[src/rtl/mem_access_stage.sv]
// MEM stage of the pipelined ARMv8 core.
// Resolves the conditional branch, runs a req/ack handshake to data memory,
// loads the MEM/WB pipeline register and stalls upstream while memory is busy.
// Ports:
//   clk, rst_n                 clock, async active-low reset
//   ex_*                       EX/MEM results and control from the execution stage
//   dmem_req/we/addr/wdata     registered request to data memory, held until ack
//   dmem_ack/rdata             memory completion and load data
//   stall                      combinational freeze of PC, IF/ID, ID/EX, EX/MEM
//   pc_src, branch_target      combinational branch resolution
//   wb_*                       MEM/WB pipeline register
module mem_access_stage #(
  parameter int unsigned DATA_W = 64,
  parameter int unsigned REG_W  = 5
) (
  input  logic              clk,
  input  logic              rst_n,
  input  logic              ex_valid,
  input  logic [DATA_W-1:0] ex_alu_result,
  input  logic [DATA_W-1:0] ex_write_data,
  input  logic              ex_zero,
  input  logic [DATA_W-1:0] ex_branch_target,
  input  logic              ex_branch,
  input  logic              ex_mem_read,
  input  logic              ex_mem_write,
  input  logic              ex_reg_write,
  input  logic              ex_mem_to_reg,
  input  logic [REG_W-1:0]  ex_rd,
  output logic              dmem_req,
  output logic              dmem_we,
  output logic [DATA_W-1:0] dmem_addr,
  output logic [DATA_W-1:0] dmem_wdata,
  input  logic              dmem_ack,
  input  logic [DATA_W-1:0] dmem_rdata,
  output logic              stall,
  output logic              pc_src,
  output logic [DATA_W-1:0] branch_target,
  output logic              wb_valid,
  output logic              wb_reg_write,
  output logic              wb_mem_to_reg,
  output logic [REG_W-1:0]  wb_rd,
  output logic [DATA_W-1:0] wb_alu_result,
  output logic [DATA_W-1:0] wb_read_data
);

  typedef enum logic {
    IDLE   = 1'b0,
    ACCESS = 1'b1
  } state_t;

  state_t              state_q;
  state_t              state_d;
  logic                memop;
  logic                req_d;
  logic                we_d;
  logic [DATA_W-1:0]   addr_d;
  logic [DATA_W-1:0]   wdata_d;
  logic                wb_load;
  logic                wb_valid_d;
  logic [DATA_W-1:0]   wb_read_data_d;

  // Load and store both set is illegal; ex_mem_write wins so it issues as a store.
  assign memop         = ex_valid & (ex_mem_read | ex_mem_write);
  assign pc_src        = ex_valid & ex_branch & ex_zero & (state_q == IDLE);
  assign branch_target = ex_branch_target;

  // Next-state, request and MEM/WB load decisions.
  always_comb begin
    state_d        = state_q;
    req_d          = dmem_req;
    we_d           = dmem_we;
    addr_d         = dmem_addr;
    wdata_d        = dmem_wdata;
    wb_load        = 1'b0;
    wb_valid_d     = 1'b0;
    wb_read_data_d = wb_read_data;
    stall          = 1'b0;
    case (state_q)
      IDLE: begin
        if (memop) begin
          // Launch the request; a bubble enters WB while memory works.
          req_d   = 1'b1;
          we_d    = ex_mem_write;
          addr_d  = ex_alu_result;
          wdata_d = ex_write_data;
          stall   = 1'b1;
          state_d = ACCESS;
        end else begin
          wb_load        = 1'b1;
          wb_valid_d     = ex_valid;
          wb_read_data_d = '0;
        end
      end
      ACCESS: begin
        if (dmem_ack) begin
          wb_load        = 1'b1;
          wb_valid_d     = 1'b1;
          wb_read_data_d = dmem_we ? '0 : dmem_rdata;
          req_d          = 1'b0;
          we_d           = 1'b0;
          state_d        = IDLE;
        end else begin
          stall = 1'b1;
        end
      end
      default: state_d = IDLE;
    endcase
  end

  // State, memory request and MEM/WB registers.
  always_ff @(posedge clk or negedge rst_n) begin
    if (!rst_n) begin
      state_q       <= IDLE;
      dmem_req      <= 1'b0;
      dmem_we       <= 1'b0;
      dmem_addr     <= '0;
      dmem_wdata    <= '0;
      wb_valid      <= 1'b0;
      wb_reg_write  <= 1'b0;
      wb_mem_to_reg <= 1'b0;
      wb_rd         <= '0;
      wb_alu_result <= '0;
      wb_read_data  <= '0;
    end else begin
      state_q      <= state_d;
      dmem_req     <= req_d;
      dmem_we      <= we_d;
      dmem_addr    <= addr_d;
      dmem_wdata   <= wdata_d;
      wb_valid     <= wb_valid_d;
      wb_read_data <= wb_read_data_d;
      if (wb_load) begin
        wb_reg_write  <= ex_reg_write;
        wb_mem_to_reg <= ex_mem_to_reg;
        wb_rd         <= ex_rd;
        wb_alu_result <= ex_alu_result;
      end
    end
  end

endmodule
[config.mk]
export PLATFORM = asap7
export DESIGN_NAME = mem_access_stage
export DESIGN_NICKNAME = d
export VERILOG_FILES = /design/src/rtl/mem_access_stage.sv
export SDC_FILE = /design/constraint.sdc
export NUM_CORES = 1
export LEC_CHECK = 0
export CELL_PAD_IN_SITES_DETAIL_PLACEMENT = 2
export CELL_PAD_IN_SITES_GLOBAL_PLACEMENT = 2
export CORE_MARGIN = 2
export CORE_UTILIZATION = 42
export CORNER = TC
export DETAILED_ROUTE_END_ITERATION = 12
export DONT_BUFFER_PORTS = 1
export PLACE_DENSITY_LB_ADDON = 0.1
export SYNTH_ARGS = -nofsm -noshare
export SYNTH_HDL_FRONTEND = slang
export SYNTH_SLANG_ARGS = --single-unit
[constraint.sdc]
# times in ps, capacitances in fF
create_clock -name clk -period 550 [get_ports clk]
set_clock_uncertainty 10 [all_clocks]
set_input_delay 55 -clock clk [delete_from_list [all_inputs] [get_ports clk]]
set_output_delay 55 -clock clk [all_outputs]
set_load 5 [all_outputs]
[asap7_excerpts/config.mk]
# From asap7/config.mk (excerpt)
# The design's config.mk overrides what is set with ?=.
export DONT_USE_CELLS          = *x1p*_ASAP7* *xp*_ASAP7*
export DONT_USE_CELLS          += SDF* ICG*
export PLACE_DENSITY ?= 0.60
export MIN_ROUTING_LAYER       ?= M2
export MIN_CLK_ROUTING_LAYER   ?= M4
export MAX_ROUTING_LAYER       ?= M7
[asap7_excerpts/tech.lef]
# From asap7/lef/asap7_tech_1x_201209.lef (excerpt)
LAYER M2
  TYPE ROUTING ;
  DIRECTION HORIZONTAL ;
  WIDTH 0.018 ;
  PITCH 0.045 0.036 ;
END M2
LAYER M3
  TYPE ROUTING ;
  DIRECTION VERTICAL ;
  PITCH 0.036 ;
  WIDTH 0.018 ;
END M3
LAYER M4
  TYPE ROUTING ;
  DIRECTION HORIZONTAL ;
  PITCH 0.048 ;
  WIDTH 0.024 ;
END M4
LAYER M5
  TYPE ROUTING ;
  DIRECTION VERTICAL ;
  PITCH 0.048 ;
  WIDTH 0.024 ;
END M5
LAYER M6
  TYPE ROUTING ;
  DIRECTION HORIZONTAL ;
  PITCH 0.064 ;
  WIDTH 0.032 ;
END M6
LAYER M7
  TYPE ROUTING ;
  DIRECTION VERTICAL ;
  PITCH 0.064 ;
  WIDTH 0.032 ;
  TYPE ROUTING ;
  DIRECTION VERTICAL ;
END M7
# From asap7/lef/asap7sc7p5t_28_R_1x_220121a.lef (excerpt)
SITE asap7sc7p5t
  CLASS CORE ;
  SIZE 0.054 BY 0.270 ;
END asap7sc7p5t
[asap7_excerpts/setRC.tcl]
# From asap7/setRC.tcl (excerpt)
# Resistance in kohm and capacitance in fF, per um of wire. Final timing uses extracted values instead.
set_layer_rc -layer M2 -resistance 4.62311E-02 -capacitance 1.84542E-01
set_layer_rc -layer M3 -resistance 3.63251E-02 -capacitance 1.53955E-01
set_layer_rc -layer M4 -resistance 2.03083E-02 -capacitance 1.89434E-01
set_layer_rc -layer M5 -resistance 1.93005E-02 -capacitance 1.71593E-01
set_layer_rc -layer M6 -resistance 1.18619E-02 -capacitance 1.76146E-01
set_layer_rc -layer M7 -resistance 1.25311E-02 -capacitance 1.47030E-01
set_wire_rc -signal -resistance 3.23151E-02 -capacitance 1.73323E-01
set_wire_rc -clock -resistance 5.13971E-02 -capacitance 1.44549E-01
[asap7_excerpts/cells.lib]
/* Parts of the Liberty data used for synthesis and timing (excerpt, values as in the source).
   Cells: for some kinds of gate, the type with the most total area after synthesis of the first
   run. Some cells of the worst setup path after synthesis of the first run are included. Delay
   tables are given for some arcs of that path, cut to the rows and columns near its slews and
   loads. Where several tables fit an arc's edges, the slowest sets its delay; tables that set no
   delay on this path are left out. All files have the units and conditions of the first. Other
   cells, attributes and tables are omitted. */
/* asap7/lib/NLDM/asap7sc7p5t_AO_RVT_TT_nldm_211120.lib.gz */
library (asap7sc7p5t_AO_RVT_TT_nldm_211120) {
  delay_model : table_lookup;
  capacitive_load_unit (1,ff);
  leakage_power_unit : "1pW";
  time_unit : "1ps";
  voltage_unit : "1V";
  input_threshold_pct_fall : 50;
  input_threshold_pct_rise : 50;
  nom_temperature : 25;
  nom_voltage : 0.7;
  output_threshold_pct_fall : 50;
  output_threshold_pct_rise : 50;
  slew_lower_threshold_pct_fall : 10;
  slew_lower_threshold_pct_rise : 10;
  slew_upper_threshold_pct_fall : 90;
  slew_upper_threshold_pct_rise : 90;
  operating_conditions (PVT_0P7V_25C) {
    process : 1;
    temperature : 25;
    voltage : 0.7;
  }
  cell (AO21x1_ASAP7_75t_R) {
    area : 0.08748;
    leakage_power () {
      value : 121.333;
    }
    pin (Y) {
      direction : output;
      function : "(A1 * A2) + (B)";
      max_capacitance : 46.08;
    }
    pin (A1) {
      direction : input;
      capacitance : 0.556025;
      rise_capacitance : 0.556025;
      fall_capacitance : 0.547479;
    }
    pin (A2) {
      direction : input;
      capacitance : 0.57002;
      rise_capacitance : 0.57002;
      fall_capacitance : 0.56961;
    }
    pin (B) {
      direction : input;
      capacitance : 0.570737;
      rise_capacitance : 0.56451;
      fall_capacitance : 0.570737;
    }
  }
}
/* asap7/lib/NLDM/asap7sc7p5t_INVBUF_RVT_TT_nldm_220122.lib.gz */
library (asap7sc7p5t_INVBUF_RVT_TT_nldm_211120) {
  lu_table_template (delay_template_7x7_x1) {
    variable_1 : input_net_transition;
    variable_2 : total_output_net_capacitance;
  }
  cell (BUFx12f_ASAP7_75t_R) {
    area : 0.26244;
    pin (Y) {
      direction : output;
      function : "A";
      max_capacitance : 368.64;
      timing () {
        related_pin : "A";
        timing_sense : positive_unate;
        timing_type : combinational;
        cell_fall (delay_template_7x7_x1) {
          index_1 ("10, 20");
          index_2 ("5.76, 11.52");
          values ( \
            "18.1214, 20.4883", \
            "21.6225, 23.9807" \
          );
        }
      }
    }
    pin (A) {
      direction : input;
      capacitance : 2.34288;
      rise_capacitance : 2.34288;
      fall_capacitance : 2.34141;
    }
  }
  cell (BUFx6f_ASAP7_75t_R) {
    area : 0.1458;
    pin (Y) {
      direction : output;
      function : "A";
      max_capacitance : 184.32;
      timing () {
        related_pin : "A";
        timing_sense : positive_unate;
        timing_type : combinational;
        cell_fall (delay_template_7x7_x1) {
          index_1 ("5, 10, 20");
          index_2 ("5.76, 11.52");
          values ( \
            "18.1043, 21.8641", \
            "19.9362, 23.7036", \
            "23.4789, 27.2467" \
          );
        }
      }
    }
    pin (A) {
      direction : input;
      capacitance : 1.20287;
      rise_capacitance : 1.20169;
      fall_capacitance : 1.20287;
    }
  }
  cell (INVx1_ASAP7_75t_R) {
    area : 0.04374;
    leakage_power () {
      value : 51.1588;
    }
    pin (Y) {
      direction : output;
      function : "!A";
      max_capacitance : 46.08;
    }
    pin (A) {
      direction : input;
      capacitance : 0.619928;
      rise_capacitance : 0.619928;
      fall_capacitance : 0.619647;
    }
  }
}
/* asap7/lib/NLDM/asap7sc7p5t_OA_RVT_TT_nldm_211120.lib.gz */
library (asap7sc7p5t_OA_RVT_TT_nldm_211120) {
  lu_table_template (delay_template_7x7_x1) {
    variable_1 : input_net_transition;
    variable_2 : total_output_net_capacitance;
  }
  cell (OA211x2_ASAP7_75t_R) {
    area : 0.11664;
    pin (Y) {
      direction : output;
      function : "(A1 * B * C) + (A2 * B * C)";
      max_capacitance : 92.16;
      timing () {
        related_pin : "C";
        timing_sense : positive_unate;
        timing_type : combinational;
        when : "(A1 * A2 * B)";
        cell_fall (delay_template_7x7_x1) {
          index_1 ("40, 80");
          index_2 ("1.44, 2.88");
          values ( \
            "49.774, 53.8421", \
            "64.0913, 68.2256" \
          );
        }
      }
    }
    pin (A1) {
      direction : input;
      capacitance : 0.488092;
      rise_capacitance : 0.483123;
      fall_capacitance : 0.488092;
    }
    pin (A2) {
      direction : input;
      capacitance : 0.516908;
      rise_capacitance : 0.516651;
      fall_capacitance : 0.516908;
    }
    pin (B) {
      direction : input;
      capacitance : 0.393812;
      rise_capacitance : 0.393812;
      fall_capacitance : 0.387549;
    }
    pin (C) {
      direction : input;
      capacitance : 0.404454;
      rise_capacitance : 0.404454;
      fall_capacitance : 0.395856;
    }
  }
}
/* asap7/lib/NLDM/asap7sc7p5t_SEQ_RVT_TT_nldm_220123.lib */
library (asap7sc7p5t_SEQ_RVT_TT_nldm_220123) {
  lu_table_template (delay_template_7x7) {
    variable_1 : input_net_transition;
    variable_2 : total_output_net_capacitance;
  }
  cell (DFFASRHQNx1_ASAP7_75t_R) {
    area : 0.37908;
    leakage_power () {
      value : 288.555;
    }
    pin (QN) {
      direction : output;
      function : "IQN";
      max_capacitance : 46.08;
      timing () {
        related_pin : "CLK";
        timing_sense : non_unate;
        timing_type : rising_edge;
        cell_fall (delay_template_7x7) {
          index_1 ("5, 10, 20");
          index_2 ("2.88, 5.76, 11.52");
          values ( \
            "67.2161, 80.6453, 102.26", \
            "68.9454, 82.3745, 103.994", \
            "72.3062, 85.7377, 107.359" \
          );
        }
      }
    }
    pin (CLK) {
      direction : input;
      capacitance : 0.462899;
      rise_capacitance : 0.462899;
      fall_capacitance : 0.461096;
    }
    pin (D) {
      direction : input;
      capacitance : 0.561679;
      rise_capacitance : 0.561679;
      fall_capacitance : 0.558755;
    }
    pin (RESETN) {
      direction : input;
      capacitance : 0.73979;
      rise_capacitance : 0.73979;
      fall_capacitance : 0.737324;
    }
    pin (SETN) {
      direction : input;
      capacitance : 1.07945;
      rise_capacitance : 1.07724;
      fall_capacitance : 1.07945;
    }
    ff (IQN,IQNN) {
      clear : "!SETN";
      clocked_on : "CLK";
      next_state : "!D";
      preset : "!RESETN";
    }
  }
}
/* asap7/lib/NLDM/asap7sc7p5t_SIMPLE_RVT_TT_nldm_211120.lib.gz */
library (asap7sc7p5t_SIMPLE_RVT_TT_nldm_211120) {
  lu_table_template (delay_template_7x7_x1) {
    variable_1 : input_net_transition;
    variable_2 : total_output_net_capacitance;
  }
  cell (OR2x2_ASAP7_75t_R) {
    area : 0.08748;
    pin (Y) {
      direction : output;
      function : "(A) + (B)";
      max_capacitance : 92.16;
      timing () {
        related_pin : "B";
        timing_sense : positive_unate;
        timing_type : combinational;
        cell_fall (delay_template_7x7_x1) {
          index_1 ("5, 10, 20, 40");
          index_2 ("1.44, 2.88");
          values ( \
            "22.7402, 26.1801", \
            "24.0987, 27.5225", \
            "27.3217, 30.7461", \
            "33.2661, 36.7419" \
          );
        }
      }
    }
    pin (A) {
      direction : input;
      capacitance : 0.506717;
      rise_capacitance : 0.495458;
      fall_capacitance : 0.506717;
    }
    pin (B) {
      direction : input;
      capacitance : 0.520764;
      rise_capacitance : 0.520764;
      fall_capacitance : 0.519559;
    }
  }
}
; ---- Yosys cells after proc, flatten, opt, wreduce, memory -nomap -nowiden
; Cells that the tools add are included.
[word_totals]
reg_bits = 267
in_bits = 271
output_inout_bits = 332
wordCells = 40
[op_classes]
eq_ne = 3
muxes = 17
n_bitwise = 6
n_reduce_logical = 3
[ops]
columns = op, n
row1 = $mux 64, 3
row2 = $pmux 64 s2, 1
row3 = $pmux 1 s2, 5
row4 = $mux 1, 8
row5 = $ne 2x2->1 const B, 3
row6 = $reduce_and 2->1, 3
row7 = $and 1x1->1, 4
row8 = $not 1->1, 1
row9 = $or 1x1->1, 1

; ---- Logic depth before layout (Yosys ltp)
; Gate-level depths: netlist of the first run.
[depth]
depth_word = 4
mapped_depth = 7
depth_no_buf = 3

; ---- Worst setup path before layout of the first run
; OpenSTA, ideal clock, no wires.
[synth_timing]
path_kind = flip-flop to output port
from = register state_q
to = output stall
arrival_ps = 208.0
required_ps = 485.0
path_slack_ps = 277.0
stages_incl_launch_ff = 6
path_buffers = 3
path_cell_list = DFFASRHQNx1 -> OA211x2 -> OR2x2 -> BUFx6f -> BUFx12f -> BUFx12f
[synth_between]
elab_chain_cells = 2
[synth_lines]
columns = item, line_no
row1 = from (decl), 51  ; state_t state_q;
row2 = from (signal assigned), 125  ; state_q <= state_d;
row3 = $not 1->1, n/a
row4 = $pmux 1 s2 *, 78  ; case (state_q)
row5 = to (decl), 35  ; output logic stall,
; Mark *: on every way between the ends. The rest lies on a longest branch, timed or not.

; ---- Worst setup path after layout of the first run
[layout_timing]
from = register state_q
to = register dmem_wdata[58]
[layout_between]
elab_chain_cells = 2
[layout_lines]
columns = item, line_no
row1 = $not 1->1, n/a
row2 = $reduce_and 2->1 (no line), n/a
row3 = to (signal assigned), 129  ; dmem_wdata <= wdata_d;
row4 = to (decl), 32  ; output logic [DATA_W-1:0] dmem_wdata,
; No other way between the ends.
; A chain may end at the register's enable or synchronous reset.

; ---- Use of the excerpt's cells after synthesis of the first run
[synth_cell_usage]
columns = lib_cell, n, area_um2
row1 = DFFASRHQNx1, 267, 101.214
row2 = AO21x1, 192, 16.796
row3 = INVx1, 269, 11.766
row4 = BUFx6f, 6, 0.875
row5 = BUFx12f, 2, 0.525
row6 = OR2x2, 3, 0.262
row7 = OA211x2, 1, 0.117
row8 = other types (13), 479, 44.556
row9 = total, 1219, 176.112

; ---- Cell delays on the worst setup path before layout of the first run
; OpenSTA, ideal clock, no wires.
[synth_path_start]
path_kind = flip-flop to output port
launch_clk_at_ps = 0.0
[synth_arcs]
columns = lib_cell, pins, edge_in_out, input_transition_ps, output_load_fF, arc_delay_ps
row1 = DFFASRHQNx1, CLK->QN, rise->fall, 0.0, 3.57, 68.7
row2 = OA211x2, C->Y, fall->fall, 42.5, 1.72, 51.5
row3 = OR2x2, B->Y, fall->fall, 16.7, 1.20, 25.7
row4 = BUFx6f, A->Y, fall->fall, 10.6, 7.15, 21.0
row5 = BUFx12f, A->Y, fall->fall, 12.8, 9.37, 20.6
row6 = BUFx12f, A->Y, fall->fall, 10.9, 10.82, 20.5
[synth_capture]
arrival_ps = 208.0
required_ps = 485.0
path_slack_ps = 277.0

==> metrics.md, run 1 <==
| Metric | Value |
|---|---|
| Avg Cell Area, Syn | `0.1445 µm²` |
| Site row count | `75` |
| Clock latency on the worst-skew pair | `slightly below 100 ps` |
| Sequential group share of total power | `35.9%` |
| Die width | `about 24 µm` |
| Minimum clock period | `402.2 ps` |
| Min-Delay Path Depth | `4` |
| Sequential cell area fraction in the yosys report | `a little under three fifths` |
| Slew Limit Headroom | `-0.7092%` |
| Drt total wl | `approximately 8400 µm` |
| Multi-input gate area | `a little over 50 µm²` |
| Synth warn | `1` |
| CTS Buffer Depth | `3` |
| Io pins | `~600` |
| Seq. cell area | `slightly above 100 µm²` |
| Die Y | `~24 µm` |
| GR Util All Layers | `11.73%` |
| Root buffer cell | `BUFx4` |
| Critical hold path startpoint | `dmem_ack` |
| Highest metal used | `M7` |
| ANT nets after route | `0` |
| PnR worst setup slack | `roughly 150 ps` |
| Largest area contributor in the netlist | `DFFASRHQNx1` |
| Nets | `roughly 2300` |
| Initial core utilization | `between 40% and 50%` |
| Max cap viols | `0` |
| Total power per unit cell area | `a little under 8000 nW/µm²` |
| First-pass GRT wire length | `8524 µm` |
| Share of cells above drive strength 1 | `around 46%` |
| Fmax | `2486 MHz` |
| WHS Endpoint | `wb_read_data[32]$_DFFE_PN0P_` |
| Final slew viol count | `5` |
| Die Area | `599.1 µm²` |
| Via Count | `between 15000 and 20000` |
| Fin crit share | `between 70% and 80%` |
| Run status | `finished, violations left` |
| DR pass1 iterations | `4` |
| Switching power | `about 750 µW` |
| WP data arrival | `between 400 and 500 ps` |
| DRT M2 WL | `between 2000 and 2500 µm` |
| CP Data Required Time | `629 ps` |
| Min-Delay Path Class | `input port to flip-flop` |
| Number of DRC markers in iteration 0 | `approximately 380` |
| Cell Area, Synth | `around 180 µm²` |
| Placed insts | `1498` |
| Pin count of the biggest net entering global routing | `between 200 and 300` |
| Netlist cell types | `20` |
| Crit path max fanout | `around 200` |
| Fin Setup TNS | `0 ps` |
| Post-route cell area | `240.1 µm²` |
| Total number of H-tree levels | `2` |
| GR Overflow Total | `0` |
| Hpwl dp | `slightly below 4000 µm` |
| Combinational share of power | `37.6%` |
| Post-Synthesis Cells | `1219` |
| Crit Path Category | `flip-flop to flip-flop` |
| Async S/R FF share, synth | `100.0%` |
| Ranking of synthesized cells by area | `DFFASRHQNx1, AO21x1, INVx1` |
| Fillcell total | `about 3000` |
| Critical Path Sink Type | `flip-flop` |
| Number of vias per cell | `roughly 7.3` |
| Worst R2R End | `dmem_wdata[58]$_DFFE_PN0P_` |
| Area grow syn2layout | `36.36%` |
| Maximum vdd drop | `2302 µV` |
| Area after DPL | `roughly 180 µm²` |
| Final setup fails | `0` |
| DRC Markers | `0` |
| Least-Margin Pin Slew | `322.3 ps` |
| Layout Cells excl Fill | `between 2000 and 2500` |
| Unrepaired setup endpoints after global routing | `no` |
| M3 WL | `3928 µm` |
| Reg2reg start | `state_q$_DFF_PN0_` |
| Final hold vios | `0` |
| Failing checks | `slew limit` |
| Core area | `about 410 µm²` |
| FF-to-FF path depth | `6` |
| Fraction of power spent switching nets | `approximately two fifths` |
| M4 wire length | `between 1000 and 1500 µm` |
| Post-synth top flop | `DFFASRHQNx1` |
| I/O Buffers | `0` |
| GPL Wtd Cong | `between 0.5 and 0.6` |
| Routed WL per cell | `roughly 3.8 µm` |
| Top post-synthesis cells by count | `INVx1, DFFASRHQNx1, AO21x1` |
| Num CTS Buffers | `34` |
| Int Power | `1.106 mW` |
| Clock power frac | `26.5%` |
| Clk sink count | `267` |
| Placement Setup Slack | `~210 ps` |
| Most frequent cell after synthesis | `INVx1` |
| TritonCTS clock tree | `done` |
| Area share of the largest cell type after synthesis | `between 50% and 60%` |
| Clock slew seen by the registers of the worst setup and hold paths | `approximately 16 ps` |
| R2R Setup Slk | `roughly 150 ps` |
| Number of global-route vias before repair | `12820` |
| N_diodes | `0` |
| FF+latch count, synth | `267` |
| Pleak | `173.3 nW` |
| Startpoint types | `flip-flop` |
[cells by family (layout without fill, tap and decap cells)]
family / after synthesis / count (layout) / share of synthesized area (%)
simple gates: 198 / 198 / 10.37
flops: 267 / 267 / 57.47
other cells: 1 / 267 / 0.02484
buf+inv: 413 / 1013 / 13.40
compound gates: 340 / 340 / 18.73
[routing by layer]
metal  vias to the layer above  track usage [%]
M7                           -          0.07563
M5                          28            5.659
M1                        5162                -
M3                        1756            22.12
M6                           6           0.4103
M4                         433            9.641
M2                        8927            20.66
[through the flow]
stage	hold WS (ps)	power [mW]	util [%]
finish	5.348	1.854	58.10
global route	-0.6591	1.897	58.10
CTS	-39.28	1.717	51.27
detailed placement	32.43	1.167	43.82
global placement	33.53	1.162	43.82
floorplan	23.84	1.139	-
[placed cells by master, fill, tap and decap left out]
cell type / n
BUFx4: 5
INVx2: 1
INVx1: 268
AO21x1: 192
BUFx3: 4
BUFx24: 3
NAND2x1: 2
BUFx8: 37
NOR2x1: 1
AO32x1: 2
AND3x1: 1
INVx3: 2
BUFx2: 688
BUFx10: 3
BUFx6f: 2
TIEHIx1: 267
AND4x1: 64
OR2x2: 3
OA21x2: 73
AND2x2: 127
DFFASRHQNx1: 267
OAI21x1: 72
OA211x2: 1
[critical path, stage by stage, from the launching register on]
cell and delay [ps]:
DFFASRHQNx1 81, OA211x2 57, BUFx10 45, AND2x2 62, BUFx2 22, AO21x1 22, BUFx2 22
[power groups by stage]
stage	clock network (mW)	logic (mW)	registers, mW
after floorplan	0	0.485	0.654
after global placement	0	0.503	0.658
after detailed placement	0	0.506	0.661
after CTS	0.479	0.586	0.651
after global routing	0.507	0.721	0.669
final	0.491	0.696	0.667
[final cells by class]
cell class	count	share of cell area, %
well taps	150	1.821
tie cells	267	4.863
inverters	269	4.906
multi-input cells	538	21.34
repair buffers	690	21.58
flip-flops and latches	267	42.15
clock inverters	2	0.06071
clock buffers	52	3.278
[worst max-delay path by stage]
| stage | startpoint | to | slack (ps) | cells past startpoint |
|---|---|---|---|---|
| after floorplan | state_q$_DFF_PN0_ | stall | 277 | 5 |
| after global placement | state_q$_DFF_PN0_ | wb_alu_result[24]$_DFFE_PN0P_ | 209 | 4 |
| after detailed placement | state_q$_DFF_PN0_ | wb_alu_result[18]$_DFFE_PN0P_ | 205 | 4 |
| after CTS | dmem_we$_DFFE_PN0P_ | dmem_we | 169 | 2 |
| after global routing | state_q$_DFF_PN0_ | dmem_wdata[28]$_DFFE_PN0P_ | 110 | 6 |
| final | state_q$_DFF_PN0_ | dmem_wdata[58]$_DFFE_PN0P_ | 148 | 6 |
[what timing repair did]
item / in CTS / in global routing
endpoints found under the hold margin: 533 / 252
setup buffers: 0 / 0
hold buffers: 311 / 369
(Power assumes the default switching activity.)
==> run 2: changes to the inputs <==
--- a/config.mk
+++ b/config.mk
@@ -5,10 +5,11 @@
 export SDC_FILE = /design/constraint.sdc
 export NUM_CORES = 1
 export LEC_CHECK = 0
+export ABC_AREA = 1
 export CELL_PAD_IN_SITES_DETAIL_PLACEMENT = 2
 export CELL_PAD_IN_SITES_GLOBAL_PLACEMENT = 2
 export CORE_MARGIN = 2
-export CORE_UTILIZATION = 42
+export CORE_UTILIZATION = 35
 export CORNER = TC
 export DETAILED_ROUTE_END_ITERATION = 12
 export DONT_BUFFER_PORTS = 1
==> constraint.sdc (replaced) <==
# times in ps, capacitances in fF
create_clock -name clk -period 346 [get_ports clk]
set_clock_uncertainty 10 [all_clocks]
set_input_delay 34.6 -clock clk [delete_from_list [all_inputs] [get_ports clk]]
set_output_delay 34.6 -clock clk [all_outputs]
set_load 5 [all_outputs]
==> run 2 against run 1 <==
Net effect:
- the run ends with hold timing, slew limit, setup timing unresolved
- largest power group unchanged
- sequential cell count stayed put
- largest cell class unchanged
- worst hold slack got worse by 43 ps
- area after synthesis up 12%
==> metrics.md, run 2 <==
| Metric | Value |
|---|---|
| Run status | `finished, violations left` |
| Failing checks | `hold timing, slew limit, setup timing` |
| Area share of the largest cell type after synthesis | `around 51%` |
| Delay of the slowest critical-path stage | `69 ps` |
| Drt total wl | `~7200 µm` |
| Clock slew seen by the registers of the worst setup and hold paths | `about 16 ps` |
| Final Hold Slack | `-37.20 ps` |
| Number of DRC markers in iteration 0 | `250` |
| CTS Buffer Depth | `3` |
| Root buffer cell | `BUFx8` |
| Post-Synthesis Cells | `between 1000 and 1500` |
| Total number of H-tree levels | `1` |
| Fin crit share | `118.3%` |
| CP Data Required Time | `just over 400 ps` |
| R2R Setup Slk | `-63 ps` |
| FF+latch count, synth | `~270` |
| Final slew viol count | `33` |
| Minimum clock period | `about 410 ps` |
| Die Y | `around 28 µm` |
| Netlist cell types | `14` |
| Clock latency on the worst-skew pair | `between 80 and 90 ps` |
| Synth warn | `1` |
| Max cap viols | `0` |
| Clock power frac | `around 25%` |
| Least-Margin Pin Slew | `333.7 ps` |
| Post-synth top flop | `DFFASRHQNx1` |
| Switching power | `roughly 1.3 mW` |
| Fraction of power spent switching nets | `41.95%` |
| Placement Setup Slack | `57.52 ps` |
| Worst R2R End | `wb_alu_result[8]$_DFFE_PN0P_` |
| Crit path top cell by count | `BUFx24` |
| Min-Delay Path Class | `input port to flip-flop` |
| Critical hold path startpoint | `ex_alu_result[47]` |
| Cell Area, Synth | `between 150 and 200 µm²` |
| Num CTS Buffers | `18` |
| Startpoint types | `flip-flop` |
| Area grow syn2layout | `38.21%` |
| Clk sink count | `about 270` |
| I/O Buffers | `0` |
| Pin count of the biggest net entering global routing | `268` |
| Largest area contributor in the netlist | `DFFASRHQNx1` |
| Reg2reg start | `state_q$_DFF_PN0_` |
| First-pass GRT wire length | `between 8000 and 9000 µm` |
| Via Count | `about 17000` |
| Site row count | `slightly below 90` |
| Final hold vios | `about 110` |
| Crit path launch | `state_q$_DFF_PN0_` |
| Most frequent cells in the layout | `BUFx2, NAND2x1, INVx1, DFFASRHQNx1, TIEHIx1` |
| Avg Cell Area, Syn | `between 0.1 and 0.15 µm²` |
| Worst setup path end | `wb_alu_result[8]$_DFFE_PN0P_` |
| Crit Path Category | `flip-flop to flip-flop` |
| Crit path max fanout | `64` |
| DR pass1 iterations | `4` |
| Tot Pwr | `3.116 mW` |
| TritonCTS clock tree | `done` |
| Hpwl dp | `roughly 4200 µm` |
| Top post-synthesis cells by count | `NAND2x1, INVx1, DFFASRHQNx1` |
| Nets | `~2700` |
| Core area | `roughly 560 µm²` |
| Die Area | `around 770 µm²` |
| Ranking of synthesized cells by area | `DFFASRHQNx1, NAND2x1, OAI21x1` |
| Combinational share of power | `~40%` |
| Fin Setup TNS | `-2821 ps` |
| Sequential group share of total power | `34.7%` |
| Routed WL per cell | `~2.8 µm` |
| GR Overflow Total | `0` |
| Fmax | `~2400 MHz` |
| N_diodes | `0` |
| Maximum vdd drop | `between 3000 and 4000 µV` |
| GR Util All Layers | `9.343%` |
| Pleak | `195.5 nW` |
| Placed insts | `1740` |
| Number of vias per cell | `roughly 6.5` |
| Most frequent cell after synthesis | `NAND2x1` |
| Total power per unit cell area | `11420 nW/µm²` |
| Sequential cell area fraction in the yosys report | `51.27%` |
| WP data arrival | `466 ps` |
| Critical Path Sink Type | `flip-flop` |
| DRC Markers | `0` |
| Final setup fails | `73` |
| Slew Limit Headroom | `-4.283%` |
| Share of cells above drive strength 1 | `~36%` |
| ANT nets after route | `0` |
| Layout Cells excl Fill | `2565` |
| Commonest non-fill, non-tap cell in the layout | `BUFx2` |
| Async S/R FF share, synth | `100.0%` |
| Slowest stage cell on the critical path | `BUFx24` |
| Io pins | `~600` |
| FF-to-FF path depth | `7` |
| Initial core utilization | `between 30% and 40%` |
| GPL Wtd Cong | `0.5717` |
| Die width | `around 28 µm` |
| Int Power | `between 1.5 and 2 mW` |
| PnR worst setup slack | `-63.48 ps` |
| Critical-path cell list | `BUFx3 -> NOR2x1 -> BUFx24 -> BUFx24 -> OAI21x1 -> NAND2x1 -> BUFx2` |
| Number of global-route vias before repair | `13650` |
| Fillcell total | `~3900` |
==> run 2: cell count changes after synthesis, moves of 73 or more <==
cell     before  now
OA21x2       73    0
OAI21x1      72  265
AO21x1      192    1
AND2x2      127    1
NAND2x1       2  403
==> run 2: how the worst min path moves through the flow <==
stage | end | slack [ps] | cells after the start
detailed placement | dmem_wdata[24]$_DFFE_PN0P_ | 12 | 0
global route | dmem_addr[9]$_DFFE_PN0P_ | -44 | 3
floorplan | dmem_addr[0]$_DFFE_PN0P_ | 3 | 0
CTS | dmem_wdata[24]$_DFFE_PN0P_ | -85 | 0
global placement | dmem_wdata[24]$_DFFE_PN0P_ | 14 | 0
finish | dmem_addr[47]$_DFFE_PN0P_ | -37 | 3
==> run 2: per-stage QoR <==
step,utilization [%],cell area [µm²]
finish,49.11,272.8
detailed placement,37.02,205.7
CTS,43.10,239.5
floorplan,-,209.0
global route,49.11,272.8
global placement,37.02,205.7
==> run 2: power groups by stage <==
stage	sequential, mW	clock, mW	combinational, mW
5_1_grt	1.09	0.825	1.30
2_1_floorplan	1.08	0	0.851
3_5_place_dp	1.09	0	0.915
4_1_cts	1.08	0.796	1.05
6_report	1.08	0.788	1.25
3_3_place_gp	1.09	0	0.910
==> run 2: timing repair <==
| item | CTS | global route |
|---|---|---|
| endpoints found under the hold margin | 533 | 341 |
| cloned | 1 | 1 |
| setup buffers | 1 | 2 |
| resized for setup | 2 | 6 |
| setup endpoints to repair | 1 | 42 |
| hold buffers | 357 | 428 |
==> run 2: cells by family (layout without fill, tap and decap cells) <==
family                 Yosys count  after routing  synth area share (%)
AND/OR/NAND/NOR                472            472                 20.92
buffers and inverters          421           1118                 12.03
AO/OA/AOI/OAI                  267            267                 15.76
flip-flops                     267            267                 51.27
other                            1            267               0.02216
==> run 2: critical path, delay by kind of cell, from the launching register on <==
kind	cells	cell delay, ps
and+or+nand+nor	2	39
AOI/OAI and AO/OA	1	20
DFF	1	62
buffers and inverters	4	150
==> run 2: cell type report <==
cell class	count	area (µm²)	area share (%)
Tie cell	267	11.68	4.280
Sequential cell	267	101.2	37.10
Clock inverter	2	0.1895	0.06947
Inverter	270	11.84	4.339
Timing Repair Buffer	816	62.72	22.99
Tap cell	174	5.074	1.860
Clock buffer	30	7.363	2.699
Multi-Input combinational cell	739	72.75	26.67
==> run 2: routing by layer <==
metal | track usage [%] | routed length [µm]
M4 | 6.151 | 904
M5 | 4.642 | 493
M3 | 17.75 | 3478
M6 | 0.1514 | 7
M2 | 17.71 | 2343
M7 | 0 | 0
